`config.mk`:
```
export PLATFORM = ihp-sg13g2
export DESIGN_NAME = proc_control_unit_flat
export DESIGN_NICKNAME = d
export VERILOG_FILES = /design/src/rtl/proc_control_if.sv /design/src/rtl/proc_control_unit.sv /design/src/flat_wrapper.sv
export SDC_FILE = /design/constraint.sdc
export NUM_CORES = 1
export LEC_CHECK = 0
export ABC_AREA = 1
export CAP_MARGIN = 5
export CORE_AREA = 24 24 87 90
export DETAILED_ROUTE_END_ITERATION = 7
export DIE_AREA = 0 0 111 114
export DONT_BUFFER_PORTS = 1
export GPL_ROUTABILITY_DRIVEN = 0
export GPL_TIMING_DRIVEN = 0
export PLACE_DENSITY = 0.45
export SYNTH_ARGS = -nofsm -noshare
export SYNTH_HDL_FRONTEND = slang
export SYNTH_SLANG_ARGS = --single-unit
```
`constraint.sdc`:
```
create_clock -name clk -period 2.2 [get_ports clk]
set_clock_uncertainty 0.15 [all_clocks]
set_input_delay 0.11 -clock clk [delete_from_list [all_inputs] [get_ports clk]]
set_output_delay 0.11 -clock clk [all_outputs]
set_load 0.03 [all_outputs]
```
`src/rtl/proc_control_if.sv`:
```
// Handshake/control bundle between the instruction source and the control unit.
// The slave side is the control unit; the master side supplies run/din and observes controls.
interface proc_control_if #(
  parameter int N = 16
);
  logic         run;
  logic [N-1:0] din;
  logic [2:0]   bus_sel;
  logic [5:0]   r_load;
  logic         ir_load;
  logic         a_load;
  logic         g_load;
  logic         alu_sub;
  logic         done;
  logic         illegal;

  modport master (
    output run, din,
    input  bus_sel, r_load, ir_load, a_load, g_load, alu_sub, done, illegal
  );

  modport slave (
    input  run, din,
    output bus_sel, r_load, ir_load, a_load, g_load, alu_sub, done, illegal
  );
endinterface

```
`src/rtl/proc_control_unit.sv`:
```
// Multi-cycle control FSM for the 16-bit datapath: fetches an instruction word and
// sequences bus select, register loads and ALU control over T0..T3.
module proc_control_unit #(
  parameter int N = 16
) (
  input  logic           clk,
  input  logic           rst,
  proc_control_if.slave  bus
);

  typedef enum logic [1:0] {T0, T1, T2, T3} state_t;

  localparam logic [2:0] SEL_G   = 3'd6;
  localparam logic [2:0] SEL_DIN = 3'd7;

  state_t       state_q, state_d;
  logic [N-1:0] ir_q, ir_d;

  logic [2:0] op, rx, ry;
  logic       ir_unused;

  logic [2:0] bus_sel;
  logic [5:0] r_load;
  logic       ir_load, a_load, g_load, alu_sub, done, illegal;

  assign op        = ir_q[N-1 -: 3];
  assign rx        = ir_q[N-4 -: 3];
  assign ry        = ir_q[N-7 -: 3];
  assign ir_unused = ^ir_q[N-10:0];

  // Destinations 6 and 7 (G, din) are not writable registers, so they decode to no enable.
  function automatic logic [5:0] dest_onehot(input logic [2:0] r);
    logic [5:0] oh;
    oh = (r < 3'd6) ? (6'd1 << r) : 6'd0;
    return oh;
  endfunction

  always_ff @(posedge clk or posedge rst) begin
    if (rst) begin
      state_q <= T0;
      ir_q    <= '0;
    end else begin
      state_q <= state_d;
      ir_q    <= ir_d;
    end
  end

  always_comb begin
    state_d = state_q;
    ir_d    = ir_q;
    bus_sel = 3'b000;
    r_load  = 6'b000000;
    ir_load = 1'b0;
    a_load  = 1'b0;
    g_load  = 1'b0;
    alu_sub = 1'b0;
    done    = 1'b0;
    illegal = 1'b0;
    unique case (state_q)
      T0: begin
        ir_load = bus.run & ~rst;
        if (bus.run) begin
          ir_d    = bus.din;
          state_d = T1;
        end
      end
      T1: begin
        case (op)
          3'b000: begin
            bus_sel = ry;
            r_load  = dest_onehot(rx);
            done    = 1'b1;
            state_d = T0;
          end
          3'b001: begin
            bus_sel = SEL_DIN;
            r_load  = dest_onehot(rx);
            done    = 1'b1;
            state_d = T0;
          end
          3'b010, 3'b011: begin
            bus_sel = rx;
            a_load  = 1'b1;
            state_d = T2;
          end
          default: begin
            done    = 1'b1;
            illegal = 1'b1;
            state_d = T0;
          end
        endcase
      end
      T2: begin
        bus_sel = ry;
        g_load  = 1'b1;
        alu_sub = op[0];
        state_d = T3;
      end
      T3: begin
        bus_sel = SEL_G;
        r_load  = dest_onehot(rx);
        done    = 1'b1;
        state_d = T0;
      end
    endcase
  end

  assign bus.bus_sel = bus_sel;
  assign bus.r_load  = r_load;
  assign bus.ir_load = ir_load;
  assign bus.a_load  = a_load;
  assign bus.g_load  = g_load;
  assign bus.alu_sub = alu_sub;
  assign bus.done    = done;
  assign bus.illegal = illegal;

endmodule

```
`src/flat_wrapper.sv`:
```
// flat-port wrapper written by rule: the top's interface ports become plain ports
module proc_control_unit_flat 
#(
  parameter int N = 16
)
  (clk, rst, bus_run, bus_din, bus_bus_sel, bus_r_load, bus_ir_load, bus_a_load, bus_g_load, bus_alu_sub, bus_done, bus_illegal);
  proc_control_if #(.N(N)) bus_i ();
  input  logic clk;
  input  logic rst;
  input wire logic [$bits(bus_i.run)-1:0] bus_run;
  input wire logic [$bits(bus_i.din)-1:0] bus_din;
  output wire logic [$bits(bus_i.bus_sel)-1:0] bus_bus_sel;
  output wire logic [$bits(bus_i.r_load)-1:0] bus_r_load;
  output wire logic [$bits(bus_i.ir_load)-1:0] bus_ir_load;
  output wire logic [$bits(bus_i.a_load)-1:0] bus_a_load;
  output wire logic [$bits(bus_i.g_load)-1:0] bus_g_load;
  output wire logic [$bits(bus_i.alu_sub)-1:0] bus_alu_sub;
  output wire logic [$bits(bus_i.done)-1:0] bus_done;
  output wire logic [$bits(bus_i.illegal)-1:0] bus_illegal;
  assign bus_i.run = bus_run;
  assign bus_i.din = bus_din;
  assign bus_bus_sel = bus_i.bus_sel;
  assign bus_r_load = bus_i.r_load;
  assign bus_ir_load = bus_i.ir_load;
  assign bus_a_load = bus_i.a_load;
  assign bus_g_load = bus_i.g_load;
  assign bus_alu_sub = bus_i.alu_sub;
  assign bus_done = bus_i.done;
  assign bus_illegal = bus_i.illegal;
  proc_control_unit #(.N(N)) u_core (.clk(clk), .rst(rst), .bus(bus_i));
endmodule
```
`ihp-sg13g2_excerpts/config.mk`:
```
# From ihp-sg13g2/config.mk (excerpt)
# The design's config.mk overrides what is set with ?=.
export DONT_USE_CELLS += \
sg13g2_lgcp_1 \
sg13g2_sighold \
sg13g2_slgcp_1 \
sg13g2_dfrbp_2
export IO_PLACER_V ?= Metal2
export IO_PLACER_H ?= Metal3
export CORE_MARGIN ?= 17.5
export PLACE_DENSITY ?= 0.65
export MIN_ROUTING_LAYER    ?= Metal2
export MAX_ROUTING_LAYER    ?= Metal5
```
`ihp-sg13g2_excerpts/tech.lef`:
```
# From ihp-sg13g2/lef/sg13g2_tech.lef (excerpt)
LAYER Metal1
  TYPE ROUTING ;
  DIRECTION HORIZONTAL ;
  PITCH 0.42 ;
  WIDTH 0.16 ;
END Metal1
LAYER Metal2
  TYPE ROUTING ;
  DIRECTION VERTICAL ;
  PITCH 0.48 ;
  WIDTH 0.20 ;
END Metal2
LAYER Metal3
  TYPE ROUTING ;
  DIRECTION HORIZONTAL ;
  PITCH 0.42 ;
  WIDTH 0.20 ;
END Metal3
LAYER Metal4
  TYPE ROUTING ;
  DIRECTION VERTICAL ;
  PITCH 0.48 ;
  WIDTH 0.20 ;
END Metal4
LAYER Metal5
  TYPE ROUTING ;
  DIRECTION HORIZONTAL ;
  PITCH 0.42 ;
  WIDTH 0.20 ;
END Metal5
# From ihp-sg13g2/lef/sg13g2_stdcell.lef (excerpt)
SITE CoreSite
  CLASS CORE ;
  SIZE 0.48 BY 3.78 ;
END CoreSite
```
`ihp-sg13g2_excerpts/setRC.tcl`:
```
# From ihp-sg13g2/setRC.tcl (excerpt)
# kohm/um and pF/um, for estimates until the routed wires are extracted.
set_layer_rc -layer Metal2 -resistance 2.53519E-03 -capacitance 1.69121E-04
set_layer_rc -layer Metal3 -resistance 1.54329E-03 -capacitance 1.82832E-04
set_layer_rc -layer Metal4 -resistance 6.31424E-04 -capacitance 1.66454E-04
set_layer_rc -layer Metal5 -resistance 6.84051E-04 -capacitance 8.57431E-05
set_wire_rc -signal -resistance 2.07259E-03 -capacitance 1.73072E-04
set_wire_rc -clock -resistance 2.48603E-03 -capacitance 1.44812E-04
```
`ihp-sg13g2_excerpts/cells.lib`:
```
/* Parts of the Liberty data used for synthesis and timing (excerpt, values as in the source). It
   holds, for a selection of cell families, the type with the most total area after synthesis of the
   first run. Some cells of the worst setup path after synthesis of the first run are included. Some
   of that path's arcs have their delay table, with only the index points near the path's slews and
   loads. Other cells, attributes and tables are omitted. */
/* ihp-sg13g2/lib/sg13g2_stdcell_typ_1p20V_25C.lib */
library (sg13g2_stdcell_typ_1p20V_25C) {
  delay_model : table_lookup;
  capacitive_load_unit (1,pf);
  leakage_power_unit : "1pW";
  time_unit : "1ns";
  voltage_unit : "1V";
  input_threshold_pct_fall : 50;
  input_threshold_pct_rise : 50;
  nom_temperature : 25;
  nom_voltage : 1.2;
  output_threshold_pct_fall : 50;
  output_threshold_pct_rise : 50;
  slew_lower_threshold_pct_fall : 20;
  slew_lower_threshold_pct_rise : 20;
  slew_upper_threshold_pct_fall : 80;
  slew_upper_threshold_pct_rise : 80;
  operating_conditions (sg13g2_stdcell_typ_1p20V_25C) {
    process : 1;
    temperature : 25;
    voltage : 1.2;
  }
  lu_table_template (TIMING_DELAY_7x7ds1) {
    variable_1 : input_net_transition;
    variable_2 : total_output_net_capacitance;
  }
  cell (sg13g2_a21oi_1) {
    area : 9.072;
    cell_leakage_power : 114.477;
    pin (Y) {
      direction : "output";
      function : "!((A1*A2)+B1)";
    }
    pin (A1) {
      direction : "input";
      capacitance : 0.00301392;
      rise_capacitance : 0.00298592;
      fall_capacitance : 0.00304192;
    }
    pin (A2) {
      direction : "input";
      capacitance : 0.00304949;
      rise_capacitance : 0.00309582;
      fall_capacitance : 0.00300316;
    }
    pin (B1) {
      direction : "input";
      capacitance : 0.00287829;
      rise_capacitance : 0.0029488;
      fall_capacitance : 0.00280779;
    }
  }
  cell (sg13g2_dfrbpq_1) {
    area : 48.9888;
    cell_leakage_power : 510.516;
    pin (Q) {
      direction : "output";
      function : "IQ";
      timing () {
        related_pin : "CLK";
        timing_sense : non_unate;
        timing_type : rising_edge;
        cell_rise (TIMING_DELAY_7x7ds1) {
          index_1 ("0.0186, 0.0966, 0.174");
          index_2 ("0.001, 0.0234, 0.039");
          values ( \
            "0.156312, 0.221556, 0.264872", \
            "0.193883, 0.259702, 0.303134", \
            "0.219552, 0.28525, 0.328671" \
          );
        }
      }
    }
    pin (CLK) {
      direction : "input";
      capacitance : 0.00276968;
      rise_capacitance : 0.00296935;
      fall_capacitance : 0.00253673;
    }
    pin (D) {
      direction : "input";
      capacitance : 0.00141962;
      rise_capacitance : 0.00140953;
      fall_capacitance : 0.00142972;
    }
    pin (RESET_B) {
      direction : "input";
      capacitance : 0.00508666;
      rise_capacitance : 0.00509659;
      fall_capacitance : 0.00507838;
    }
    ff (IQ,IQN) {
      clear : "RESET_B'";
      clocked_on : "CLK";
      next_state : "D";
    }
  }
  cell (sg13g2_inv_1) {
    area : 5.4432;
    pin (Y) {
      direction : "output";
      function : "!(A)";
      timing () {
        related_pin : "A";
        timing_sense : negative_unate;
        timing_type : combinational;
        cell_fall (TIMING_DELAY_7x7ds1) {
          index_1 ("0.0966, 0.174, 0.3294, 0.6408");
          index_2 ("0.001, 0.0234");
          values ( \
            "0.0396842, 0.11785", \
            "0.0504068, 0.151895", \
            "0.0639681, 0.20284", \
            "0.0825663, 0.278092" \
          );
        }
      }
    }
    pin (A) {
      direction : "input";
      capacitance : 0.00286745;
      rise_capacitance : 0.0029192;
      fall_capacitance : 0.00281571;
    }
  }
  cell (sg13g2_inv_4) {
    area : 10.8864;
    pin (Y) {
      direction : "output";
      function : "!(A)";
      timing () {
        related_pin : "A";
        timing_sense : negative_unate;
        timing_type : combinational;
        cell_fall (TIMING_DELAY_7x7ds1) {
          index_1 ("0.0966, 0.174, 0.3294");
          index_2 ("0.001, 0.0936, 0.156");
          values ( \
            "0.0319803, 0.117677, 0.155566", \
            "0.0399339, 0.151627, 0.196367", \
            "0.0498548, 0.202455, 0.260076" \
          );
        }
      }
    }
    pin (A) {
      direction : "input";
      capacitance : 0.0112211;
      rise_capacitance : 0.0114223;
      fall_capacitance : 0.0110198;
    }
  }
  cell (sg13g2_nand2_1) {
    area : 7.2576;
    cell_leakage_power : 81.2456;
    pin (Y) {
      direction : "output";
      function : "!(A*B)";
    }
    pin (A) {
      direction : "input";
      capacitance : 0.00288593;
      rise_capacitance : 0.00292764;
      fall_capacitance : 0.00284422;
    }
    pin (B) {
      direction : "input";
      capacitance : 0.00297812;
      rise_capacitance : 0.00309603;
      fall_capacitance : 0.0028602;
    }
  }
  cell (sg13g2_nor2_1) {
    area : 7.2576;
    cell_leakage_power : 82.9235;
    pin (Y) {
      direction : "output";
      function : "!(A+B)";
      timing () {
        related_pin : "B";
        timing_sense : negative_unate;
        timing_type : combinational;
        cell_rise (TIMING_DELAY_7x7ds1) {
          index_1 ("0.0186, 0.0966");
          index_2 ("0.0234, 0.039");
          values ( \
            "0.167884, 0.257977", \
            "0.203188, 0.293381" \
          );
        }
      }
    }
    pin (A) {
      direction : "input";
      capacitance : 0.00304068;
      rise_capacitance : 0.00301218;
      fall_capacitance : 0.00306918;
    }
    pin (B) {
      direction : "input";
      capacitance : 0.00291906;
      rise_capacitance : 0.00299277;
      fall_capacitance : 0.00284534;
    }
  }
}
```
Cells and area after synthesis of the first run, for the excerpt's cell types
Cells by type: dfrbpq_1 (number 11, area 538.9 sq um); nand2_1 (number 13, area 94.3 sq um); nor2_1 (number 9, area 65.3 sq um); a21oi_1 (number 7, area 63.5 sq um); inv_1 (number 7, area 38.1 sq um); inv_4 (number 3, area 32.7 sq um); types not in the excerpt (12) (number 30, area 350.2 sq um); total (number 80, area 1183.0 sq um).

Slew, load and delay along the worst setup path after synthesis of the first run
No wires, ideal clock.

Path type: flip-flop to output port. Launch clock arrival: 0.0000 ns.

Arcs: dfrbpq_1 (pins CLK -> Q, edges rise -> rise, input slew 0.0000 ns, fanout 5, load 0.0262 pF, cell delay 0.2201 ns, arrival at the output 0.2201 ns); inv_4 (pins A -> Y, edges rise -> fall, input slew 0.1142 ns, fanout 4, load 0.0117 pF, cell delay 0.0444 ns, arrival at the output 0.2645 ns); nor2_1 (pins B -> Y, edges fall -> rise, input slew 0.0306 ns, fanout 3, load 0.0356 pF, cell delay 0.2439 ns, arrival at the output 0.5084 ns); inv_1 (pins A -> Y, edges rise -> fall, input slew 0.3057 ns, fanout 3, load 0.0086 pF, cell delay 0.1069 ns, arrival at the output 0.6152 ns); nor2_1 (pins B -> Y, edges fall -> rise, input slew 0.0805 ns, fanout 1, load 0.0300 pF, cell delay 0.2340 ns, arrival at the output 0.8493 ns).

Arrival time: 0.8493 ns. Data required time: 1.9400 ns. Path slack: 1.0907 ns.

==> results of run 1 <==
[registers in the layout (all words and copies together) (netlist names)]
name            flops
u_core.ir_q         9
u_core.state_q      2
[logic make-up (layout without fill, tap and decap cells)]
kind of cell	Yosys count	count (layout)	synth area share
AOI/OAI and AO/OA	9	9	0.07209
muxes	4	4	0.06442
DFF	11	11	0.4555
and+or+nand+nor	43	43	0.3098
buffers and inverters	13	29	0.09816
[path summary, 6_finish.rpt]
path                                                 end                     startpoint  depth (start not counted)  slack, ps
min reg2reg                  u_core.ir_q[14]$_DFFE_PP0P_    u_core.ir_q[14]$_DFFE_PP0P_                          2        170
max reg2reg                  u_core.ir_q[10]$_DFFE_PP0P_  u_core.state_q[0]$_DFFE_PP0P_                          7       1040
max                                          bus_alu_sub  u_core.state_q[1]$_DFFE_PP0P_                          4        720
max in group asynchronous     u_core.ir_q[8]$_DFFE_PP0P_                            rst                          2       1580
min in group clk             u_core.ir_q[14]$_DFFE_PP0P_                        bus_run                          4         90
min                        u_core.state_q[0]$_DFFE_PP0P_                            rst                          1         30
[metrics by stage]
step                        util  hold slack (ps)  cells  power (µW)
after floorplan                -            61.72     80       750.3
after global placement    0.3111            67.04     80       822.1
after detailed placement  0.3149            65.51     82       827.2
after CTS                 0.3664            18.59     96       908.5
after global routing      0.3664            12.20     96       966.1
final                     0.3664            25.34     96       898.4
[critical path: stages, from the launching register on]
cell      delay (ps)
dfrbpq_1         270
inv_4             50
nor2_1           300
inv_1            150
nor2_1           280
[per-layer routing]
layer	global-route usage	wire [µm]	vias up
Metal1	-	-	301
Metal2	0.07752	1340	265
Metal3	0.05200	1255	14
Metal4	0	56	0
Metal5	0	0	-
[area by class of cell]
| cell class | count | area (µm²) |
|---|---|---|
| Sequential cell | 11 | 538.9 |
| Clock buffer | 3 | 27.22 |
| Inverter | 11 | 78.02 |
| Buffer | 2 | 38.10 |
| Multi-Input combinational cell | 56 | 528.0 |
| Timing Repair Buffer | 12 | 177.8 |
| Fill cell | 262 | 2410 |
| Clock inverter | 1 | 5.443 |
[where the power goes]
group	internal (µW)	switching (µW)
combinational	129	242
sequential	397	59.6
clock	28.6	41.4
[what timing repair did]
item                                    4_1_cts  5_1_grt
endpoints found under the setup margin        0        0
setup buffers                                 0        0
hold buffers                                 10        0
endpoints found under the hold margin        10        0
[placed cells by master (no fill, tap or decap), types with 4 or more instances in the layout]
cell / instances
a21oi_1: 7
dfrbpq_1: 11
dlygate4sd3_1: 10
inv_1: 8
nand2_1: 13
nand3_1: 5
nor2_1: 9
nor2_2: 5
nor2b_1: 4
nor4_1: 4
[synth_stat cells, drive strengths merged]
library cell / instances
nand2: 13
nor2b: 4
nor4: 4
buf: 2
a21oi: 7
nor2: 14
o21ai: 1
mux2: 4
inv: 11
nand3: 5
nor3: 3
a21o: 1
dfrbpq: 11
==> summary.md, run 1 <==
| Metric | Value |
|---|---|
| Initial Util | `0.3111` |
| H-tree Lvls | `1` |
| Synthesized area | `0.001183 mm²` |
| Drt pass-1 iters | `4` |
| Fin worst setup slack | `719.6 ps` |
| Total Wirelength | `2652 µm` |
| Die area | `0.01265 mm²` |
| Gr ovfl total | `0` |
| Placement Cell Area | `0.001198 mm²` |
| DR vias/cell | `6.042` |
| Clock transition at path regs | `70 ps` |
| Yosys top cell by area | `dfrbpq_1` |
| RSZ-0062 raised after global routing | `false` |
| Core area | `0.003803 mm²` |
| Post-Syn Area per Cell | `14.79 µm²` |
| Setup TNS Final | `0 ps` |
| Antenna Cells | `0` |
| Post-DP HPWL | `2221 µm` |
| Synth Net Count | `99` |
| Slew headroom | `0.7333` |
| Outcome | `finished clean` |
| PortBufs | `0` |
| Top Ports | `34` |
| Minimum clock period after layout | `1480 ps` |
| Final setup fails | `0` |
| Syn Inst Count | `80` |
| Pwr/cell area | `644.7 mW/mm²` |
| CTS tree | `done` |
| Die Width | `111 µm` |
| Drt wl/cell | `27.63 µm` |
| Longest Clk Path Bufs | `2` |
| Vias in the first global route | `592` |
| Leakage | `0.1552 µW` |
| Max-Cap Viols | `0` |
| Top cells by area, synth | `dfrbpq_1, nand2_1, nor2_1, a21oi_1, nor2_2` |
| Number of gates resized after CTS | `0` |
| Total track usage | `0.03155` |
| Critical Path AT | `1220 ps` |
| Share of the synthesized area in the top cell type | `0.4555` |
| Final hold vios | `0` |
| Tcrit/Tclk final | `0.6729` |
| Root Driver | `buf_2` |
| FP Rows | `16` |
| Share of layout cells above drive strength 1 | `0.1667` |
| DRC violations left | `0` |
| Clock Sinks | `11` |
| Max frequency | `675.5 MHz` |
| Fin. max-slew vios | `0` |
| Iteration-0 DRC count of the detailed router | `55` |
| Worst min path class | `in -> async` |
| Register area share after synthesis | `0.4555` |
| Global-route wire length before repair | `4089 µm` |
| Layout Area Growth over Synthesis | `17.79%` |
| Endpoint type of the worst setup path | `primary output` |
| Crit Path Class | `reg -> out` |
| Synth Warn # | `1` |
| Nets@finish | `116` |
| Die height | `114 µm` |
| Via count | `580` |
| Max FO, Critical Path | `5` |
| Worst setup SP type | `flip-flop` |
| Worst Tran Pin Value | `668.8 ps` |
| Total CTS buffers | `3` |
| Required time of the critical path | `1940 ps` |
| Synthesized flop and latch total | `11` |
| Finished layout cell area | `0.001393 mm²` |
| Pin count of the biggest net entering global routing | `9` |
| Distinct cell type count after synthesis | `18` |
| Skew-Pair Late Insertion Delay | `160 ps` |
| N_taps | `0` |
| Initial antenna violation count | `0` |
| Max-fanout violation count | `0` |
| Antenna Nets Post-Route | `0` |
| Max VDD drop | `0.003213 V` |
| Pre-CTS WS | `903.8 ps` |
No activity file was read; power rests on OpenSTA's default activity.
==> run 2, diff against run 1 <==
==> constraint.sdc (replaced) <==
create_clock -name clk -period 1.4 [get_ports clk]
set_clock_uncertainty 0.15 [all_clocks]
set_input_delay 0.07 -clock clk [delete_from_list [all_inputs] [get_ports clk]]
set_output_delay 0.07 -clock clk [all_outputs]
set_load 0.03 [all_outputs]
==> summary.md, run 2 (synthesis results as in run 1) <==
| Metric | Value |
|---|---|
| Tcrit/Tclk final | `0.9996` |
| R2R depth | `7` |
| Required time of the critical path | `1180 ps` |
| Nets@finish | `117` |
| Core area | `0.003803 mm²` |
| Longest Clk Path Bufs | `2` |
| Root Driver | `buf_2` |
| Skew-Pair Late Insertion Delay | `160 ps` |
| Worst r2r dst | `u_core.ir_q[10]$_DFFE_PP0P_` |
| Die height | `114 µm` |
| Post-DP HPWL | `2221 µm` |
| Reg2reg setup slack | `280 ps` |
| PortBufs | `0` |
| Fin. max-slew vios | `0` |
| Via count | `577` |
| Commonest non-fill, non-tap cell in the layout | `nand2_1` |
| Drt wl/cell | `27.37 µm` |
| Total CTS buffers | `3` |
| Die Width | `111 µm` |
| DRC violations left | `0` |
| Iteration-0 DRC count of the detailed router | `54` |
| Top Ports | `34` |
| Max VDD drop | `0.004368 V` |
| Final hold vios | `0` |
| Leakage | `0.1531 µW` |
| Crit Path Class | `reg -> out` |
| Antenna Nets Post-Route | `0` |
| Placement Cell Area | `0.001198 mm²` |
| Clock transition at path regs | `60 ps` |
| Outcome | `finished clean` |
| Setup TNS Final | `0 ps` |
| Worst Tran Pin Value | `649.7 ps` |
| Max frequency | `714.5 MHz` |
| Global-route wire length before repair | `4125 µm` |
| Max-fanout violation count | `0` |
| Pwr/cell area | `999.9 mW/mm²` |
| Endpoint type of the worst setup path | `primary output` |
| Worst min path class | `in -> out` |
| N_taps | `0` |
| Hold Path Stages | `1` |
| H-tree Lvls | `1` |
| FP Rows | `16` |
| Die area | `0.01265 mm²` |
| Total track usage | `0.03172` |
| Antenna Cells | `0` |
| End of the worst hold path | `bus_ir_load` |
| Worst setup SP type | `flip-flop` |
| Slew headroom | `0.7409` |
| Final setup fails | `0` |
| Initial Util | `0.3111` |
| Setup bufs post-CTS | `0` |
| Layout Area Growth over Synthesis | `20.09%` |
| Reg2reg start | `u_core.state_q[0]$_DFFE_PP0P_` |
| Largest Register | `u_core.ir_q` |
| Vias in the first global route | `602` |
| Share of layout cells above drive strength 1 | `0.2062` |
| Critical Path AT | `1180 ps` |
| Max reg flops | `9` |
| Most frequent cells in the layout | `nand2_1, dlygate4sd3_1, dfrbpq_1, inv_1` |
| Post-layout util | `0.3736` |
| Top flop regs | `u_core.ir_q: 9 flops, u_core.state_q: 2 flops` |
| Total Wirelength | `2655 µm` |
| RSZ-0062 raised after global routing | `true` |
| Drt pass-1 iters | `4` |
| Initial antenna violation count | `0` |
| Minimum clock period after layout | `1400 ps` |
| Pin count of the biggest net entering global routing | `9` |
| Finished layout cell area | `0.001421 mm²` |
| Max FO, Critical Path | `6` |
| Gr ovfl total | `0` |
| HP Start | `rst` |
| Max-Cap Viols | `0` |
| DR vias/cell | `5.948` |
| Clock Sinks | `11` |
| CTS tree | `done` |
[run 2: cell types whose count changed in the layout (fill, tap and decap cells not counted), sizes merged]
cell / previous run / this run
dlygate4sd3: 10 / 11
[run 2: per-stage QoR]
stage / hold slack, ps / total power (µW) / std cells / setup slack [ps]
2_1_floorplan: 21.72 / 1179 / 80 / 330.7
3_3_place_gp: 27.04 / 1292 / 80 / 134.1
3_5_place_dp: 25.51 / 1300 / 82 / 143.8
4_1_cts: 43.13 / 1434 / 97 / -28.53
5_1_grt: 46.76 / 1532 / 97 / -82.51
6_report: 39.56 / 1421 / 97 / 0.4997
[run 2: critical path, cell delays in order (launching register included)]
cell and delay [ps]:
dfrbpq_1 220, o21ai_1 190, inv_2 90, nor4_1 520
[run 2: metal layers]
metal   track usage  part of all wire  wire, µm  vias up
Metal1            -                 -         -      303
Metal2      0.07790              0.50      1319      256
Metal3      0.05229              0.47      1248       18
Metal4            0             0.033        87        0
Metal5            0                 0         0        -
[run 2: worst max-delay path by stage]
| stage | from | end | slack, ps | depth (start not counted) |
|---|---|---|---|---|
| 3_5_place_dp | u_core.state_q[1]$_DFFE_PP0P_ | bus_alu_sub | 140 | 4 |
| 5_1_grt | u_core.ir_q[14]$_DFFE_PP0P_ | bus_r_load[1] | -80 | 3 |
| 2_1_floorplan | u_core.state_q[1]$_DFFE_PP0P_ | bus_alu_sub | 330 | 4 |
| 4_1_cts | u_core.state_q[1]$_DFFE_PP0P_ | bus_r_load[1] | -30 | 4 |
| 3_3_place_gp | u_core.state_q[1]$_DFFE_PP0P_ | bus_alu_sub | 130 | 4 |
| 6_report | u_core.ir_q[14]$_DFFE_PP0P_ | bus_r_load[5] | 0.5 | 3 |
[run 2: final cells by class]
cell class | instances | area (µm²)
clock buffers | 3 | 27.22
fillers | 264 | 2382
repair buffers | 13 | 194.1
multi-input cells | 56 | 535.2
clock inverters | 1 | 5.443
flip-flops and latches | 11 | 542.5
inverters | 11 | 78.02
plain buffers | 2 | 38.10
[run 2: power breakdown]
part	total (µW)	internal (µW)	switching (µW)
registers	724	629	94.9
clock network	110	45.0	65.1
logic	586	206	380
total	1420	880	540
[run 2: what timing repair did]
action | 4_1_cts | 5_1_grt
hold endpoints to repair | 13 | 0
setup endpoints to repair | 7 | 5
pin swaps | 0 | 1
hold buffers | 11 | 0
gates resized for setup | 2 | 2
==> run 3, diff against run 2 <==
--- a/config.mk
+++ b/config.mk
@@ -5,7 +5,6 @@
 export SDC_FILE = /design/constraint.sdc
 export NUM_CORES = 1
 export LEC_CHECK = 0
-export ABC_AREA = 1
 export CAP_MARGIN = 5
 export CORE_AREA = 24 24 87 90
 export DETAILED_ROUTE_END_ITERATION = 7
@@ -13,7 +12,7 @@
 export DONT_BUFFER_PORTS = 1
 export GPL_ROUTABILITY_DRIVEN = 0
 export GPL_TIMING_DRIVEN = 0
-export PLACE_DENSITY = 0.45
+export PLACE_DENSITY = 0.43
 export SYNTH_ARGS = -nofsm -noshare
 export SYNTH_HDL_FRONTEND = slang
 export SYNTH_SLANG_ARGS = --single-unit
==> summary.md, run 3 <==
| Metric | Value |
|---|---|
| Outcome | `finished clean` |
| Nets@finish | `102` |
| Post-synth top cells | `dfrbpq_1, mux2_1, inv_1, o21ai_1, nor4_1` |
| Total track usage | `0.03007` |
| Max VDD drop | `0.006976 V` |
| Synth Warn # | `1` |
| Max reg flops | `9` |
| Endpoint type of the worst setup path | `primary output` |
| Skew-Pair Late Insertion Delay | `160 ps` |
| Crit Path Class | `reg -> out` |
| Final setup fails | `0` |
| Total CTS buffers | `3` |
| Synth Net Count | `82` |
| Die height | `114 µm` |
| Pre-CTS WS | `54.00 ps` |
| Most frequent cells in the layout | `dfrbpq_1, dlygate4sd3_1, mux2_1, inv_1, o21ai_1` |
| Initial Util | `0.2948` |
| Tcrit/Tclk final | `0.9145` |
| Core area | `0.003803 mm²` |
| Slew headroom | `0.8534` |
| H-tree Lvls | `1` |
| Max-Cap Viols | `0` |
| Setup bufs post-CTS | `0` |
| Register area share after synthesis | `0.4806` |
| Leakage | `0.1556 µW` |
| Max FO, Critical Path | `8` |
| Required time of the critical path | `1180 ps` |
| Yosys top cell by area | `dfrbpq_1` |
| Die Width | `111 µm` |
| Top Ports | `34` |
| Max-fanout violation count | `0` |
| Fin worst setup slack | `119.7 ps` |
| Pwr/cell area | `996.8 mW/mm²` |
| Total Wirelength | `2586 µm` |
| Synthesized area | `0.001121 mm²` |
| Top cells by area, synth | `dfrbpq_1, mux2_1, nor4_1, o21ai_1, buf_8` |
| Distinct cell type count after synthesis | `18` |
| N_taps | `0` |
| Global-route wire length before repair | `3902 µm` |
| Post-Syn Area per Cell | `17.80 µm²` |
| Max frequency | `781.1 MHz` |
| Gr ovfl total | `0` |
| Vias in the first global route | `531` |
| DR vias/cell | `5.915` |
| Worst Tran Pin Value | `367.6 ps` |
| Die area | `0.01265 mm²` |
| PortBufs | `0` |
| CTS tree | `done` |
| Share of layout cells above drive strength 1 | `0.2317` |
| Post-DP HPWL | `2117 µm` |
| Synthesized flop and latch total | `11` |
| Drt pass-1 iters | `2` |
| Longest Clk Path Bufs | `2` |
| Layout Area Growth over Synthesis | `27.51%` |
| Most frequent cell after synthesis | `dfrbpq_1` |
| RSZ-0062 raised after global routing | `false` |
| Syn Inst Count | `63` |
| Iteration-0 DRC count of the detailed router | `29` |
| Commonest non-fill, non-tap cell in the layout | `dfrbpq_1` |
| DRC violations left | `0` |
| Primary FF master, synth | `dfrbpq_1` |
| Antenna Cells | `0` |
| Root Driver | `buf_2` |
| Share of the synthesized area in the top cell type | `0.4806` |
| Initial antenna violation count | `0` |
| Fin. max-slew vios | `0` |
| Clock transition at path regs | `70 ps` |
| Via count | `485` |
| FP Rows | `16` |
| Clock Sinks | `11` |
| Worst setup SP type | `flip-flop` |
| Top flop regs | `u_core.ir_q: 9 flops, u_core.state_q: 2 flops` |
| Minimum clock period after layout | `1280 ps` |
| Antenna Nets Post-Route | `0` |
| Critical Path AT | `1060 ps` |
| Worst min path class | `in -> async` |
| Largest Register | `u_core.ir_q` |
| Pwr Total | `1425 µW` |
| Final hold vios | `0` |
| Pin count of the biggest net entering global routing | `9` |
| Drt wl/cell | `31.54 µm` |
-- run 3: cell types whose count changed in the layout (fill, tap and decap cells not counted), sizes merged, moves of 2 or more --
cell / previous run / this run
buf: 7 / 10
o21ai: 1 / 6
nor2: 14 / 4
or2: 0 / 2
a21oi: 7 / 2
nor2b: 4 / 1
nand2b: 0 / 4
and2: 0 / 2
nand3: 5 / 0
nand2: 13 / 2
and3: 0 / 2
mux2: 4 / 9
inv: 12 / 7
-- run 3: per-stage QoR --
stage	hold slack [ps]	instances	setup TNS, ps	cell area [µm²]	util
after global placement	50.55	63	0	1121	0.2948
after detailed placement	50.35	68	0	1158	0.3044
after CTS	54.74	82	-714.9	1372	0.3607
final	50.08	82	0	1430	0.3760
after floorplan	47.17	63	0	1121	-
after global routing	61.28	82	0	1430	0.3760
-- run 3: routing by layer --
layer,track usage,routed length [µm],part of all wire
Metal2,0.08253,1431,0.55
Metal4,0,28,0.011
Metal3,0.04319,1126,0.44
Metal5,0,0,0
-- run 3: layout make-up --
type                            instances  area (µm²)
Fill cell                             245        2373
Multi-Input combinational cell         44       575.2
Sequential cell                        11       538.9
Timing Repair Buffer                   15       203.2
Buffer                                  2       47.17
Inverter                                6       32.66
Clock buffer                            3       27.22
Clock inverter                          1       5.443
-- run 3: where the power goes --
| group | total [µW] | switching (µW) | internal (µW) |
|---|---|---|---|
| clock network | 110 | 64.9 | 45.0 |
| logic | 583 | 330 | 252 |
| registers | 733 | 109 | 624 |
-- run 3: logic make-up (layout without fill, tap and decap cells) --
group                  Yosys count  after routing  synth area share
AOI/OAI and AO/OA                9              9           0.07605
buffers and inverters            8             27           0.07120
muxes                            9              9            0.1456
and+or+nand+nor                 26             26            0.2265
DFF                             11             11            0.4806
-- run 3: path summary, 6_finish.rpt --
check                      slack [ps]                     endpoint                           from  cells after the start
hold / removal                     50   u_core.ir_q[7]$_DFFE_PP0P_                            rst                      2
min in group clk                  190   u_core.ir_q[9]$_DFFE_PP0P_     u_core.ir_q[9]$_DFFE_PP0P_                      1
setup / recovery                  120                bus_r_load[0]  u_core.state_q[0]$_DFFE_PP0P_                      4
setup reg to reg                  320   u_core.ir_q[8]$_DFFE_PP0P_  u_core.state_q[1]$_DFFE_PP0P_                      4
hold reg to reg                   190   u_core.ir_q[9]$_DFFE_PP0P_     u_core.ir_q[9]$_DFFE_PP0P_                      1
max in group asynchronous         940  u_core.ir_q[11]$_DFFE_PP0P_                            rst                      2
-- run 3: repair_timing --
action	CTS	global route
hold endpoints to repair	10	0
pin swaps	0	1
setup endpoints to repair	7	10
hold buffers	10	0
gates resized for setup	2	10
-- run 3: worst max-delay path, cell delays in order, from the launching register on --
cell      delay (ps)
dfrbpq_1         220
buf_8             90
buf_2            130
nand2b_2         120
nor4_2           340
